Note: the PDK is modified. The flow below ran on ASAP7 with modified .lib files, in which the cells' delays, pin capacitances and power were randomly rescaled. The results are therefore not those of the original ASAP7. The other PDK files (.lef, .gds, wire RC) are unchanged.

`src/rtl/control_sequencer.sv`:
```
// control_sequencer: hardwired T-state control unit for the Datapath.
// Steps RESET -> T0..T7 -> T0/HALTED, decoding IR[31:27] in T3.
// Outputs are Moore-decoded from the state register (plus IR/CON) and
// wire 1:1 to the same-named Datapath inputs.
// Optional feature macro: CU_MULDIV_EN (decode mul/div and drive HI/LO loads).
// Handshake: none; one datapath micro-step is taken on every rising clk edge.
module control_sequencer #(
    parameter int             OPW    = 5,
    parameter logic [OPW-1:0] ADD_OP = 5'b00011
) (
    input  logic           clk,
    input  logic           clr,
    input  logic [31:0]    IR,
    input  logic           CON,
    input  logic           stop,
    output logic           PC_out,
    output logic           ZLow_out,
    output logic           ZHigh_out,
    output logic           HI_out,
    output logic           LO_out,
    output logic           C_out,
    output logic           In_port_out,
    output logic           MDR_out,
    output logic           MAR_enable,
    output logic           Z_enable,
    output logic           PC_enable,
    output logic           MDR_enable,
    output logic           IR_enable,
    output logic           Y_enable,
    output logic           HI_enable,
    output logic           LO_enable,
    output logic           IncPC,
    output logic           Read,
    output logic           RAM_write_enable,
    output logic           con_in,
    output logic           Gra,
    output logic           Grb,
    output logic           Grc,
    output logic           R_in,
    output logic           R_out,
    output logic           BA_out,
    output logic [OPW-1:0] opcode,
    output logic           run,
    output logic [3:0]     state_dbg
);

    typedef enum logic [3:0] {
        S_RESET  = 4'd0,
        S_T0     = 4'd1,
        S_T1     = 4'd2,
        S_T2     = 4'd3,
        S_T3     = 4'd4,
        S_T4     = 4'd5,
        S_T5     = 4'd6,
        S_T6     = 4'd7,
        S_T7     = 4'd8,
        S_HALTED = 4'd9
    } state_t;

    state_t     state;
    state_t     end_next;
    logic [4:0] op;
    logic       is_alu_reg, is_alu_imm, is_ldi, is_ld, is_st;
    logic       is_br, is_jr, is_halt, is_md, is_exec;
    logic [4:0] imm_alu_op;
    logic       unused_ir_bits;

    assign op             = IR[31:27];
    assign unused_ir_bits = ^IR[26:0];
    assign state_dbg      = state;

    // Instruction class decode from the opcode field
    assign is_alu_reg = (op >= 5'b00011) && (op <= 5'b01011);
    assign is_alu_imm = (op >= 5'b01100) && (op <= 5'b01110);
    assign is_ldi     = (op == 5'b00001);
    assign is_ld      = (op == 5'b00000);
    assign is_st      = (op == 5'b00010);
    assign is_br      = (op == 5'b10011);
    assign is_jr      = (op == 5'b10100);
    assign is_halt    = (op == 5'b11011);
`ifdef CU_MULDIV_EN
    assign is_md      = (op == 5'b01111) || (op == 5'b10000);
`else
    assign is_md      = 1'b0;
`endif
    assign is_exec = is_alu_reg | is_alu_imm | is_ldi | is_ld | is_st
                   | is_br | is_jr | is_md;

    // addi/andi/ori map onto the add/and/or ALU operations
    assign imm_alu_op = (op == 5'b01100) ? 5'b00011 :
                        (op == 5'b01101) ? 5'b01010 : 5'b01011;

    // Where the last step of an instruction goes
    assign end_next = stop ? S_HALTED : S_T0;

    // State register: clr wins from any state, otherwise step the T-states
    always_ff @(posedge clk) begin
        if (clr) begin
            state <= S_RESET;
        end else begin
            case (state)
                S_RESET:  state <= S_T0;
                S_T0:     state <= S_T1;
                S_T1:     state <= S_T2;
                S_T2: begin
                    if (is_halt)       state <= S_HALTED;
                    else if (is_exec)  state <= S_T3;
                    else               state <= end_next;
                end
                S_T3:     state <= is_jr ? end_next : S_T4;
                S_T4:     state <= S_T5;
                S_T5:     state <= (is_ld | is_st | is_br | is_md) ? S_T6 : end_next;
                S_T6:     state <= (is_ld | is_st) ? S_T7 : end_next;
                S_T7:     state <= end_next;
                S_HALTED: state <= S_HALTED;
                default:  state <= S_RESET;
            endcase
        end
    end

    // Control word decode from the current state and instruction class
    always_comb begin
        PC_out = 1'b0; ZLow_out = 1'b0; ZHigh_out = 1'b0; HI_out = 1'b0;
        LO_out = 1'b0; C_out = 1'b0; In_port_out = 1'b0; MDR_out = 1'b0;
        MAR_enable = 1'b0; Z_enable = 1'b0; PC_enable = 1'b0; MDR_enable = 1'b0;
        IR_enable = 1'b0; Y_enable = 1'b0; HI_enable = 1'b0; LO_enable = 1'b0;
        IncPC = 1'b0; Read = 1'b0; RAM_write_enable = 1'b0; con_in = 1'b0;
        Gra = 1'b0; Grb = 1'b0; Grc = 1'b0; R_in = 1'b0; R_out = 1'b0;
        BA_out = 1'b0;
        opcode = '0;
        run = (state != S_HALTED);
        case (state)
            S_T0: begin
                PC_out = 1'b1; MAR_enable = 1'b1; IncPC = 1'b1; PC_enable = 1'b1;
            end
            S_T1: begin
                Read = 1'b1; MDR_enable = 1'b1;
            end
            S_T2: begin
                MDR_out = 1'b1; IR_enable = 1'b1;
            end
            S_T3: begin
                if (is_alu_reg | is_alu_imm) begin
                    Grb = 1'b1; R_out = 1'b1; Y_enable = 1'b1;
                end else if (is_ldi | is_ld | is_st) begin
                    Grb = 1'b1; BA_out = 1'b1; Y_enable = 1'b1;
                end else if (is_br) begin
                    Gra = 1'b1; R_out = 1'b1; con_in = 1'b1;
                end else if (is_jr) begin
                    Gra = 1'b1; R_out = 1'b1; PC_enable = 1'b1;
                end else if (is_md) begin
                    Gra = 1'b1; R_out = 1'b1; Y_enable = 1'b1;
                end
            end
            S_T4: begin
                if (is_alu_reg) begin
                    Grc = 1'b1; R_out = 1'b1; Z_enable = 1'b1; opcode = OPW'(op);
                end else if (is_alu_imm) begin
                    C_out = 1'b1; Z_enable = 1'b1; opcode = OPW'(imm_alu_op);
                end else if (is_ldi | is_ld | is_st) begin
                    C_out = 1'b1; Z_enable = 1'b1; opcode = ADD_OP;
                end else if (is_br) begin
                    PC_out = 1'b1; Y_enable = 1'b1;
                end else if (is_md) begin
                    Grb = 1'b1; R_out = 1'b1; Z_enable = 1'b1; opcode = OPW'(op);
                end
            end
            S_T5: begin
                if (is_alu_reg | is_alu_imm | is_ldi) begin
                    ZLow_out = 1'b1; Gra = 1'b1; R_in = 1'b1;
                end else if (is_ld | is_st) begin
                    ZLow_out = 1'b1; MAR_enable = 1'b1;
                end else if (is_br) begin
                    C_out = 1'b1; Z_enable = 1'b1; opcode = ADD_OP;
                end else if (is_md) begin
                    ZLow_out = 1'b1; LO_enable = 1'b1;
                end
            end
            S_T6: begin
                if (is_ld) begin
                    Read = 1'b1; MDR_enable = 1'b1;
                end else if (is_st) begin
                    // Read stays low so the MDR loads from the bus
                    Gra = 1'b1; R_out = 1'b1; MDR_enable = 1'b1;
                end else if (is_br) begin
                    ZLow_out = 1'b1; PC_enable = CON;
                end else if (is_md) begin
                    ZHigh_out = 1'b1; HI_enable = 1'b1;
                end
            end
            S_T7: begin
                if (is_ld) begin
                    MDR_out = 1'b1; Gra = 1'b1; R_in = 1'b1;
                end else if (is_st) begin
                    RAM_write_enable = 1'b1;
                end
            end
            default: ;
        endcase
    end

endmodule

```
`config.mk`:
```
export PLATFORM = asap7
export DESIGN_NAME = control_sequencer
export DESIGN_NICKNAME = d
export VERILOG_FILES = /design/src/rtl/control_sequencer.sv
export SDC_FILE = /design/constraint.sdc
export NUM_CORES = 1
export LEC_CHECK = 0
export ABC_AREA = 1
export BUFFER_PORTS_ARGS = -buffer_cell BUFx2_ASAP7_75t_R
export CAP_MARGIN = 20
export CORE_AREA = 1 1 6.5 6.7
export CORNER = TC
export DETAILED_ROUTE_END_ITERATION = 10
export DIE_AREA = 0 0 7.5 7.7
export PLACE_DENSITY_LB_ADDON = 0.3
export SYNTH_ARGS = -nofsm -noshare
export SYNTH_HDL_FRONTEND = slang
export SYNTH_SLANG_ARGS = --single-unit
export TC_NLDM_LIB_FILES = /design/modified/asap7sc7p5t_AO_RVT_TT_nldm_211120.lib /design/modified/asap7sc7p5t_INVBUF_RVT_TT_nldm_220122.lib /design/modified/asap7sc7p5t_OA_RVT_TT_nldm_211120.lib /design/modified/asap7sc7p5t_SIMPLE_RVT_TT_nldm_211120.lib /design/modified/asap7sc7p5t_SEQ_RVT_TT_nldm_220123.lib
```
`constraint.sdc`:
```
# times in ps, capacitances in fF
create_clock -name clk -period 855 [get_ports clk]
set_input_delay 42.75 -clock clk [delete_from_list [all_inputs] [get_ports clk]]
set_output_delay 42.75 -clock clk [all_outputs]
set_load 2 [all_outputs]
```
`asap7_excerpts/config.mk`:
```
# Excerpt of asap7/config.mk
# A value set with ?= is a default, which the design's own settings replace.
export DONT_USE_CELLS          = *x1p*_ASAP7* *xp*_ASAP7*
export DONT_USE_CELLS          += SDF* ICG*
export IO_PLACER_H             ?= M4
export IO_PLACER_V             ?= M5
export MIN_ROUTING_LAYER       ?= M2
export MIN_CLK_ROUTING_LAYER   ?= M4
export MAX_ROUTING_LAYER       ?= M7
```
`asap7_excerpts/tech.lef`:
```
# Excerpt of asap7/lef/asap7_tech_1x_201209.lef
LAYER M2
  TYPE ROUTING ;
  DIRECTION HORIZONTAL ;
  WIDTH 0.018 ;
  PITCH 0.045 0.036 ;
END M2
LAYER M3
  TYPE ROUTING ;
  DIRECTION VERTICAL ;
  PITCH 0.036 ;
  WIDTH 0.018 ;
END M3
LAYER M4
  TYPE ROUTING ;
  DIRECTION HORIZONTAL ;
  PITCH 0.048 ;
  WIDTH 0.024 ;
END M4
LAYER M5
  TYPE ROUTING ;
  DIRECTION VERTICAL ;
  PITCH 0.048 ;
  WIDTH 0.024 ;
END M5
LAYER M6
  TYPE ROUTING ;
  DIRECTION HORIZONTAL ;
  PITCH 0.064 ;
  WIDTH 0.032 ;
END M6
LAYER M7
  TYPE ROUTING ;
  DIRECTION VERTICAL ;
  PITCH 0.064 ;
  WIDTH 0.032 ;
  TYPE ROUTING ;
  DIRECTION VERTICAL ;
END M7
# Excerpt of asap7/lef/asap7sc7p5t_28_R_1x_220121a.lef
SITE asap7sc7p5t
  CLASS CORE ;
  SIZE 0.054 BY 0.270 ;
END asap7sc7p5t
```
`asap7_excerpts/setRC.tcl`:
```
# Excerpt of asap7/setRC.tcl
# Resistance in kohm and capacitance in fF, per um of wire. Final timing uses extracted values instead.
set_layer_rc -layer M2 -resistance 4.62311E-02 -capacitance 1.84542E-01
set_layer_rc -layer M3 -resistance 3.63251E-02 -capacitance 1.53955E-01
set_layer_rc -layer M4 -resistance 2.03083E-02 -capacitance 1.89434E-01
set_layer_rc -layer M5 -resistance 1.93005E-02 -capacitance 1.71593E-01
set_layer_rc -layer M6 -resistance 1.18619E-02 -capacitance 1.76146E-01
set_layer_rc -layer M7 -resistance 1.25311E-02 -capacitance 1.47030E-01
set_wire_rc -signal -resistance 3.23151E-02 -capacitance 1.73323E-01
set_wire_rc -clock -resistance 5.13971E-02 -capacitance 1.44549E-01
```
`asap7_excerpts/modified/cells.lib`:
```
/* modified .lib: these are not the original PDK's values */
/* An excerpt, not the whole library; the values are the modified ones that the flow read. Cells:
   for some kinds of gate, the type with the most instances after synthesis. Some cells of the worst
   setup path after layout are included. Some of that path's arcs have their delay table, with only
   the index points near the path's slews and loads. Of an arc's conditions, only those that set its
   delay on the path are kept. The other tables are samples, cut to their first index points. Units
   and nominal conditions, the same in each file, are given once. Everything else is left out. */
/* /design/modified/asap7sc7p5t_AO_RVT_TT_nldm_211120.lib (modified) */
library (asap7sc7p5t_AO_RVT_TT_nldm_211120) {
  delay_model : table_lookup;
  capacitive_load_unit (1,ff);
  leakage_power_unit : "1pW";
  time_unit : "1ps";
  voltage_unit : "1V";
  nom_voltage : 0.7;
  lu_table_template (delay_template_7x7_x1) {
    variable_1 : input_net_transition;
    variable_2 : total_output_net_capacitance;
  }
  cell (AO21x1_ASAP7_75t_R) {
    area : 0.08748;
    leakage_power () {
      value : 74.0131;
    }
    pin (Y) {
      direction : output;
      function : "(A1 * A2) + (B)";
      max_capacitance : 46.08;
    }
    pin (A1) {
      direction : input;
      capacitance : 0.467061;
      rise_capacitance : 0.467061;
      fall_capacitance : 0.459882;
    }
    pin (A2) {
      direction : input;
      capacitance : 0.478817;
      rise_capacitance : 0.478817;
      fall_capacitance : 0.478472;
    }
    pin (B) {
      direction : input;
      capacitance : 0.479419;
      rise_capacitance : 0.474188;
      fall_capacitance : 0.479419;
    }
  }
  cell (AO21x2_ASAP7_75t_R) {
    area : 0.10206;
    pin (Y) {
      direction : output;
      function : "(A1 * A2) + (B)";
      max_capacitance : 92.16;
      timing () {
        related_pin : "B";
        timing_sense : positive_unate;
        timing_type : combinational;
        when : "(!A1 * A2)";
        cell_fall (delay_template_7x7_x1) {
          index_1 ("5, 10, 20");
          index_2 ("1.44, 2.88");
          values ( \
            "43.6357, 49.6285", \
            "45.8027, 51.7933", \
            "50.2058, 56.2376" \
          );
        }
      }
    }
    pin (A1) {
      direction : input;
      capacitance : 0.467325;
      rise_capacitance : 0.467325;
      fall_capacitance : 0.460963;
    }
    pin (A2) {
      direction : input;
      capacitance : 0.480312;
      rise_capacitance : 0.480312;
      fall_capacitance : 0.479974;
    }
    pin (B) {
      direction : input;
      capacitance : 0.480855;
      rise_capacitance : 0.474773;
      fall_capacitance : 0.480855;
    }
  }
}
/* /design/modified/asap7sc7p5t_INVBUF_RVT_TT_nldm_220122.lib (modified) */
library (asap7sc7p5t_INVBUF_RVT_TT_nldm_211120) {
  lu_table_template (delay_template_7x7_x1) {
    variable_1 : input_net_transition;
    variable_2 : total_output_net_capacitance;
  }
  cell (BUFx2_ASAP7_75t_R) {
    area : 0.0729;
    leakage_power () {
      value : 84.5841;
    }
    pin (Y) {
      direction : output;
      function : "A";
      max_capacitance : 92.16;
      timing () {
        related_pin : "A";
        timing_sense : positive_unate;
        timing_type : combinational;
        cell_fall (delay_template_7x7_x1) {
          index_1 ("10, 20, 40");
          index_2 ("1.44, 2.88");
          values ( \
            "20.3558, 23.4569", \
            "24.0726, 27.0873", \
            "30.574, 33.7558" \
          );
        }
      }
    }
    pin (A) {
      direction : input;
      capacitance : 0.598392;
      rise_capacitance : 0.598392;
      fall_capacitance : 0.598338;
    }
  }
  cell (INVx1_ASAP7_75t_R) {
    area : 0.04374;
    leakage_power () {
      value : 43.9966;
    }
    pin (Y) {
      direction : output;
      function : "!A";
      max_capacitance : 46.08;
    }
    pin (A) {
      direction : input;
      capacitance : 0.582732;
      rise_capacitance : 0.582732;
      fall_capacitance : 0.582468;
    }
  }
  cell (INVx4_ASAP7_75t_R) {
    area : 0.08748;
    pin (Y) {
      direction : output;
      function : "!A";
      max_capacitance : 184.32;
      timing () {
        related_pin : "A";
        timing_sense : negative_unate;
        timing_type : combinational;
        cell_rise (delay_template_7x7_x1) {
          index_1 ("80, 160");
          index_2 ("2.88, 5.76");
          values ( \
            "29.1927, 39.6108", \
            "39.3623, 53.9325" \
          );
        }
      }
    }
    pin (A) {
      direction : input;
      capacitance : 2.19626;
      rise_capacitance : 2.19593;
      fall_capacitance : 2.19626;
    }
  }
}
/* /design/modified/asap7sc7p5t_OA_RVT_TT_nldm_211120.lib (modified) */
library (asap7sc7p5t_OA_RVT_TT_nldm_211120) {
  lu_table_template (delay_template_7x7_x1) {
    variable_1 : input_net_transition;
    variable_2 : total_output_net_capacitance;
  }
  cell (OAI21x1_ASAP7_75t_R) {
    area : 0.11664;
    leakage_power () {
      value : 156.895;
    }
    pin (Y) {
      direction : output;
      function : "(!A1 * !A2) + (!B)";
      max_capacitance : 46.08;
      timing () {
        related_pin : "A1";
        timing_sense : negative_unate;
        timing_type : combinational;
        cell_rise (delay_template_7x7_x1) {
          index_1 ("5, 10");
          index_2 ("0.72, 1.44, 2.88");
          values ( \
            "13.741, 17.5313, 25.0535", \
            "15.7586, 19.5869, 27.1566" \
          );
        }
      }
    }
    pin (A1) {
      direction : input;
      capacitance : 0.934416;
      rise_capacitance : 0.934416;
      fall_capacitance : 0.921522;
    }
    pin (A2) {
      direction : input;
      capacitance : 0.800097;
      rise_capacitance : 0.800097;
      fall_capacitance : 0.800034;
    }
    pin (B) {
      direction : input;
      capacitance : 1.05058;
      rise_capacitance : 1.04878;
      fall_capacitance : 1.05058;
    }
  }
}
/* /design/modified/asap7sc7p5t_SIMPLE_RVT_TT_nldm_211120.lib (modified) */
library (asap7sc7p5t_SIMPLE_RVT_TT_nldm_211120) {
  lu_table_template (delay_template_7x7_x1) {
    variable_1 : input_net_transition;
    variable_2 : total_output_net_capacitance;
  }
  power_lut_template (power_template_7x7_x1) {
    variable_1 : input_transition_time;
    variable_2 : total_output_net_capacitance;
  }
  cell (AND2x2_ASAP7_75t_R) {
    area : 0.08748;
    leakage_power () {
      value : 97.3609;
    }
    pin (Y) {
      direction : output;
      function : "(A * B)";
      max_capacitance : 92.16;
      timing () {
        related_pin : "A";
        timing_sense : positive_unate;
        timing_type : combinational;
        cell_rise (delay_template_7x7_x1) {
          index_1 ("5, 10");
          index_2 ("1.44, 2.88");
          values ( \
            "23.7421, 28.1202", \
            "25.2221, 29.5869" \
          );
        }
      }
      internal_power () {
        related_pin : "B";
        rise_power (power_template_7x7_x1) {
          index_1 ("5, 10, 20");
          index_2 ("1.44, 2.88, 5.76");
          values ( \
            "0.243385, 0.254403, 0.265686", \
            "0.238684, 0.249581, 0.261123", \
            "0.230216, 0.23654, 0.246605" \
          );
        }
      }
    }
    pin (A) {
      direction : input;
      capacitance : 0.512326;
      rise_capacitance : 0.512326;
      fall_capacitance : 0.498309;
    }
    pin (B) {
      direction : input;
      capacitance : 0.557901;
      rise_capacitance : 0.557586;
      fall_capacitance : 0.557901;
    }
  }
  cell (NAND2x1_ASAP7_75t_R) {
    area : 0.08748;
    leakage_power () {
      value : 74.8131;
    }
    pin (Y) {
      direction : output;
      function : "(!A) + (!B)";
      max_capacitance : 46.08;
    }
    pin (A) {
      direction : input;
      capacitance : 0.980281;
      rise_capacitance : 0.980281;
      fall_capacitance : 0.944431;
    }
    pin (B) {
      direction : input;
      capacitance : 0.980428;
      rise_capacitance : 0.978955;
      fall_capacitance : 0.980428;
    }
  }
  cell (NAND2x2_ASAP7_75t_R) {
    area : 0.1458;
    pin (Y) {
      direction : output;
      function : "(!A) + (!B)";
      max_capacitance : 92.16;
      timing () {
        related_pin : "A";
        timing_sense : negative_unate;
        timing_type : combinational;
        cell_rise (delay_template_7x7_x1) {
          index_1 ("40, 80");
          index_2 ("2.88, 5.76, 11.52");
          values ( \
            "42.7289, 54.2255, 73.8848", \
            "58.6114, 74.1002, 98.5562" \
          );
        }
      }
    }
    pin (A) {
      direction : input;
      capacitance : 1.90283;
      rise_capacitance : 1.90283;
      fall_capacitance : 1.82906;
    }
    pin (B) {
      direction : input;
      capacitance : 2.01912;
      rise_capacitance : 2.01776;
      fall_capacitance : 2.01912;
    }
  }
  cell (NOR2x1_ASAP7_75t_R) {
    area : 0.08748;
    leakage_power () {
      value : 64.8296;
    }
    pin (Y) {
      direction : output;
      function : "(!A * !B)";
      max_capacitance : 46.08;
      internal_power () {
        related_pin : "B";
        rise_power (power_template_7x7_x1) {
          index_1 ("5, 10");
          index_2 ("0.72, 1.44");
          values ( \
            "0.339841, 0.346501", \
            "0.329066, 0.339315" \
          );
        }
      }
    }
    pin (A) {
      direction : input;
      capacitance : 1.09148;
      rise_capacitance : 1.05048;
      fall_capacitance : 1.09148;
    }
    pin (B) {
      direction : input;
      capacitance : 1.10873;
      rise_capacitance : 1.10873;
      fall_capacitance : 1.10603;
    }
  }
  cell (NOR2x2_ASAP7_75t_R) {
    area : 0.1458;
    pin (Y) {
      direction : output;
      function : "(!A * !B)";
      max_capacitance : 92.16;
      timing () {
        related_pin : "B";
        timing_sense : negative_unate;
        timing_type : combinational;
        cell_fall (delay_template_7x7_x1) {
          index_1 ("40, 80");
          index_2 ("2.88, 5.76, 11.52");
          values ( \
            "19.9389, 26.6062, 36.9736", \
            "26.4057, 35.6366, 49.3762" \
          );
        }
      }
    }
    pin (A) {
      direction : input;
      capacitance : 2.10456;
      rise_capacitance : 2.03028;
      fall_capacitance : 2.10456;
    }
    pin (B) {
      direction : input;
      capacitance : 2.2354;
      rise_capacitance : 2.2354;
      fall_capacitance : 2.22744;
    }
  }
  cell (TIELOx1_ASAP7_75t_R) {
    area : 0.04374;
    leakage_power () {
      value : 1.02647;
    }
    pin (L) {
      direction : output;
      function : "0";
    }
  }
}
/* /design/modified/asap7sc7p5t_SEQ_RVT_TT_nldm_220123.lib (modified) */
library (asap7sc7p5t_SEQ_RVT_TT_nldm_220123) {
  lu_table_template (delay_template_7x7) {
    variable_1 : input_net_transition;
    variable_2 : total_output_net_capacitance;
  }
  power_lut_template (passive_power_template_7x1) {
    variable_1 : input_transition_time;
  }
  cell (DFFHQNx1_ASAP7_75t_R) {
    area : 0.2916;
    leakage_power () {
      value : 124.058;
    }
    pin (QN) {
      direction : output;
      function : "IQN";
      max_capacitance : 46.08;
      timing () {
        related_pin : "CLK";
        timing_sense : non_unate;
        timing_type : rising_edge;
        cell_fall (delay_template_7x7) {
          index_1 ("5, 10");
          index_2 ("5.76, 11.52");
          values ( \
            "129.896, 167.445", \
            "133.06, 170.6" \
          );
        }
      }
    }
    pin (CLK) {
      direction : input;
      capacitance : 0.536452;
      rise_capacitance : 0.536148;
      fall_capacitance : 0.536452;
      internal_power () {
        when : "(!D * !QN)";
        fall_power (passive_power_template_7x1) {
          index_1 ("5, 10");
          values ( \
            "0.659913, 0.655966" \
          );
        }
      }
    }
    pin (D) {
      direction : input;
      capacitance : 0.631469;
      rise_capacitance : 0.631469;
      fall_capacitance : 0.627948;
    }
    ff (IQN,IQNN) {
      clocked_on : "CLK";
      next_state : "!D";
    }
  }
}
```
The following results are with the modified .lib, not the original.
# Word-level counts from Yosys, hierarchy flattened

Index checks and enable logic that the tools add are counted.

Output and inout port bits: 36
Flip-flop bits (word level): 4

Muxes and demuxes: 71
Bitwise operators: 10
Equal/unequal tests: 17
$lt $le $gt $ge: 4
Reduce and logical (&&, ||, !) cells: 4

Operator list:

| operator                                                          | number |
|---|---|
| two-way mux 1 bit                                                 | 43 |
| one-hot mux 4 bit (10 select lines)                               | 1 |
| two-way mux 4 bit                                                 | 8 |
| one-hot mux 1 bit (2 select lines)                                | 10 |
| equality test 4 x 3 -> 1 bit, second input constant               | 4 |
| equality test 5 bit, second input constant                        | 3 |
| equality test 5 x 4 -> 1 bit, second input constant               | 2 |
| less-or-equal comparator 5 x 4 -> 1 bit, second input constant    | 2 |
| bitwise OR 1 bit                                                  | 10 |
| one-hot mux 5 bit (2 select lines)                                | 1 |
| equality test 4 x 2 -> 1 bit, second input constant               | 2 |
| equality test 4 bit, second input constant                        | 2 |
| two-way mux 2 bit                                                 | 4 |
| one-hot mux 1 bit (3 select lines)                                | 2 |
| equality test 5 x 1 -> 1 bit, second input constant               | 1 |
| equality test 5 x 2 -> 1 bit, second input constant               | 1 |
| greater-or-equal comparator 5 x 2 -> 1 bit, second input constant | 1 |
| greater-or-equal comparator 5 x 4 -> 1 bit, second input constant | 1 |
| zero test 5 bit                                                   | 1 |
| two-way mux 5 bit                                                 | 1 |
| equality test 4 x 1 -> 1 bit, second input constant               | 1 |
| zero test 4 bit                                                   | 1 |
| != test 4 bit, second input constant                              | 1 |
| one-hot mux 1 bit (4 select lines)                                | 1 |
| logical AND 1 bit                                                 | 2 |

# Logic depth before layout (Yosys ltp)

Depth in word-level cells: 11
Gate-level depth with buffers: 10

# Worst setup path after synthesis

No wires, ideal clock.

Kind: register -> output
From: reg state[3], in the netlist state_dbg[3]
To: out PC_enable
Buffers on the path: 0
Stages on the path, launching flop included: 7
Slack: 451.9 ps
Arrival: 360.3 ps
Cells stage by stage: DFFHQNx1 -> INVx4 -> NOR2x2 -> NAND2x2 -> INVx4 -> AO21x1 -> AO21x2

Word-level cells in the longest chain between the ends: 2
Elaborated cells on any way between the ends: 4

Ends and longest elaborated chain:

| element                                                                      | line | text |
|---|---|---|
| start, declared                                                              | 60   | `state_t state;` |
| start signal, assigned                                                       | 108  | `else state <= end_next;` |
| start signal, assigned                                                       | 110  | `S_T3: state <= is_jr ? end_next : S_T4;` |
| start signal, assigned                                                       | 112  | `S_T5: state <= (is_ld \| is_st \| is_br \| is_md) ? S_T6 : end_next;` |
| equality test 4 x 3 -> 1 bit or equality test 4 x 1 -> 1 bit (tied branches) | 132  | `case (state)` |
| one-hot mux 1 bit (3 select lines) (*)                                       | 132  |  |
| end, declared                                                                | 26   | `output logic PC_enable,` |

Mark *: on every way between the ends. The rest lies on a longest branch, timed or not.

# Worst setup path in the final report

Same ends and word-level chain as after synthesis.

# The excerpt's cells in the synthesized netlist

Instances and area:

| cell             | number | area (µm²) |
|---|---|---|
| NOR2x1           | 25     | 2.187 |
| INVx1            | 18     | 0.787 |
| AND2x2           | 14     | 1.225 |
| AO21x1           | 10     | 0.875 |
| BUFx2            | 8      | 0.583 |
| OAI21x1          | 6      | 0.700 |
| NAND2x1          | 5      | 0.437 |
| DFFHQNx1         | 4      | 1.166 |
| NAND2x2          | 3      | 0.437 |
| INVx4            | 2      | 0.175 |
| NOR2x2           | 1      | 0.146 |
| AO21x2           | 1      | 0.102 |
| TIELOx1          | 1      | 0.044 |
| other types (13) | 42     | 4.403 |
| total            | 140    | 13.268 |

# Worst setup path after layout, arc by arc

Loads are pin plus wire capacitance. Wire resistance can move a delay away from a plain table lookup.

Kind: register -> output
Launch clock arrival: 34.7 ps

Arcs:

| cell     | arc     | edge in and out | input wire delay (ps) | slew at the input (ps) | fanout | output load (fF) | cell delay (ps) |
|---|---|---|---|---|---|---|---|
| DFFHQNx1 | CLK->QN | rise->fall      | 0.0                   | 9.8                    | 6      | 6.08             | 134.8 |
| INVx4    | A->Y    | fall->rise      | 0.6                   | 103.0                  | 3      | 3.66             | 35.1 |
| NOR2x2   | B->Y    | rise->fall      | 0.3                   | 42.4                   | 4      | 5.67             | 26.5 |
| NAND2x2  | A->Y    | fall->rise      | 0.7                   | 43.8                   | 4      | 5.54             | 55.1 |
| INVx4    | A->Y    | rise->fall      | 0.4                   | 63.2                   | 5      | 4.71             | 26.7 |
| AO21x1   | A1->Y   | fall->fall      | 0.2                   | 32.8                   | 1      | 0.52             | 46.5 |
| AO21x2   | B->Y    | fall->fall      | 0.0                   | 15.3                   | 1      | 0.65             | 44.8 |
| BUFx2    | A->Y    | fall->fall      | 0.0                   | 14.8                   | 1      | 2.13             | 23.5 |

Arrival: 430.3 ps
Data required time: 812.2 ps
Slack: 381.9 ps

The following results are with the modified .lib, not the original.
==> flow_metrics.tcl <==
set metrics [dict create \
    outcome "finished clean" \
    max_cap_violations 0 \
    criticalPathCategory "reg2out" \
    cts_tree "built" \
    initial_core_util_pct 45.0 \
    drc 0 \
    finalPower_mw 0.0303 \
    largest_reg_flops 4 \
    tightest_slew_ps 118 \
    num_vias 1162 \
    cts-resized-gates 0 \
    die_x_microns 7.50 \
    ys_seq_area_share_pct 8.79 \
    tns_ps 0 \
    clkLatencyLatePin_ps 35 \
    crit_path_end_kind "output port" \
    pre_cts_ws_ps 422 \
    reg2reg_slack_ps 479 \
    ys_warn_count 1 \
    nNetsFinal 213 \
    cp_data_required_time_ps 812 \
    skew_ps 1.25 \
    ctsHoldBuffers 0 \
    max_stage_delay_ps 135 \
    r2r_end "state_dbg[1]$_SDFF_PP0_" \
    rsz0062_at_grt "no" \
    setup_viol 0 \
    drtIter0Drc 12 \
    yosys_register_bits 4 \
    crit_start "state_dbg[3]$_SDFF_PP0_" \
    setup_ws_ps 382 \
    place_area_sq_um 16.5 \
    cp_cell_sequence "INVx4 -> NOR2x2 -> NAND2x2 -> INVx4 -> AO21x1 -> AO21x2 -> BUFx2" \
    peakVddDrop_uv 1270 \
    area_growth_pct 25.9 \
    dieArea_sq_um 57.8 \
    finalCritPeriodShare_pct 55.3 \
    layout_commonest_cell "BUFx2" \
    hold_depth 5 \
    slowest_stage "DFFHQNx1" \
    cp_max_fo 6 \
    wl_per_cell_microns 1.27 \
    max_slew_margin_pct 63.2 \
    final_cell_mix "BUFx2, NOR2x1, INVx1" \
    drt_pass1_iterations 2 \
    h-tree-depth 1 \
    yosysUniqueCellTypes 26 \
    syn-mean-instance-area_sq_um 0.0948 \
    dp_cells 212 \
    power_density_nw_per_um2 1810 \
    drv_slew 0 \
    gp_congestion 0.468 \
    track_usage_pct 5.82 \
    fin_cells 215 \
    cts.sinks 4 \
    cts.clk_slew.worst_paths_ps 10 \
    hold_path.class "in2reg" \
    die_h_microns 7.70 \
    syn-cell-area_sq_um 13.3 \
    drive_above_1_share_pct 44.0 \
    std_cell_rows 20 \
    hold_slack_ps 46.6 \
    io_pins 72 \
    cts_setup_buffers 0 \
    utilization_pct 56.7 \
    cts_buffer_depth 2 \
    worst-endpoint-arrival_ps 430 \
    clockRootBuffer "BUFx2" \
    core-area_sq_um 29.5 \
    grt_overflow 0 \
    grt_max_degree 10 \
    r2r-start "state_dbg[3]$_SDFF_PP0_" \
    port_buffers 37 \
    fmax_ghz 2.11 \
    setup.worst_path.start_class "flip-flop" \
    post_drt_via_cell_ratio 5.40 \
    worst_r2r_path_depth 7 \
    period_minus_slack_ps 473 \
    syn-instance-count 140 \
    grt_pass1_wl_microns 462 \
    numCtsBuffers 3 \
    p_leak_nw 11.8 \
    path_common_cell "INVx4" \
    finalWirelength_microns 274 \
    hold_violations 0 \
    drtAntennaViolNets 0 \
    grt_pass1_vias 1131 \
    antennaDiodeCount 0 \
    worstSetupEndpoint "PC_enable" \
    fin_area_sq_um 16.7 \
    hpwl_microns 244 \
]
## area by class of cell
type	count	area (sq um)
well taps	40	1.17
tie cells	7	0.306
multi-input cells	95	9.67
fillers	205	12.7
flip-flops and latches	4	1.17
inverters	29	1.49
clock buffers	3	0.219
repair buffers	37	2.70
## where the power goes
part           switching (mW)  leakage, nW  internal, mW  total (mW)
registers            0.000746        0.483       0.00710     0.00785
logic                 0.00773         11.2       0.00799      0.0157
clock network         0.00224        0.127       0.00451     0.00675
## worst max-delay path, delay by kind of cell, from the launching register on
| family | cells | cell delay (ps) |
|---|---|---|
| AOI/OAI and AO/OA | 2 | 91 |
| buffers and inverters | 3 | 85 |
| DFF | 1 | 135 |
| and+or+nand+nor | 2 | 82 |
## worst min path at each step
stage                     start  slack, ps                      end
after global placement     stop         87  state_dbg[3]$_SDFF_PP0_
after global routing       stop         48  state_dbg[3]$_SDFF_PP0_
after detailed placement   stop         87  state_dbg[3]$_SDFF_PP0_
after floorplan            stop         63  state_dbg[3]$_SDFF_PP0_
final                      stop         47  state_dbg[3]$_SDFF_PP0_
after CTS                  stop         47  state_dbg[3]$_SDFF_PP0_
## cells in the mapped netlist
cell type | instances | area, sq um
BUFx2 | 8 | 0.583
NOR2x1 | 25 | 2.19
AND2x4 | 1 | 0.146
TIELOx1 | 1 | 0.0437
DFFHQNx1 | 4 | 1.17
NOR2x2 | 1 | 0.146
OA21x2 | 5 | 0.510
NOR3x1 | 6 | 0.962
AND3x1 | 9 | 0.787
AND3x2 | 1 | 0.102
OAI22x1 | 2 | 0.292
INVx1 | 18 | 0.787
BUFx6f | 1 | 0.146
AO22x1 | 1 | 0.131
INVx2 | 9 | 0.525
AOI21x1 | 3 | 0.350
AO21x1 | 10 | 0.875
OAI21x1 | 6 | 0.700
AO21x2 | 1 | 0.102
BUFx3 | 2 | 0.175
NAND2x2 | 3 | 0.437
AND4x1 | 1 | 0.102
AOI211x1 | 1 | 0.175
INVx4 | 2 | 0.175
NAND2x1 | 5 | 0.437
AND2x2 | 14 | 1.22
## routing by layer
| layer | vias to the layer above | track usage [%] | wire length, microns |
|---|---|---|---|
| M2 | 576 | 12.6 | 107 |
| M5 | 0 | 2.74 | 19 |
| M7 | - | 0 | 0 |
| M1 | 493 | - | - |
| M3 | 66 | 11.1 | 122 |
| M6 | 0 | 0 | 0 |
| M4 | 27 | 2.12 | 25 |
## cell families after synthesis
| group | after synthesis | share of synthesized area [%] |
|---|---|---|
| compound gates | 29 | 23.6 |
| buf+inv | 40 | 18.0 |
| flops | 4 | 8.79 |
| other cells | 1 | 0.330 |
| simple gates | 66 | 49.2 |
Power figures use the tool's default switching activity.
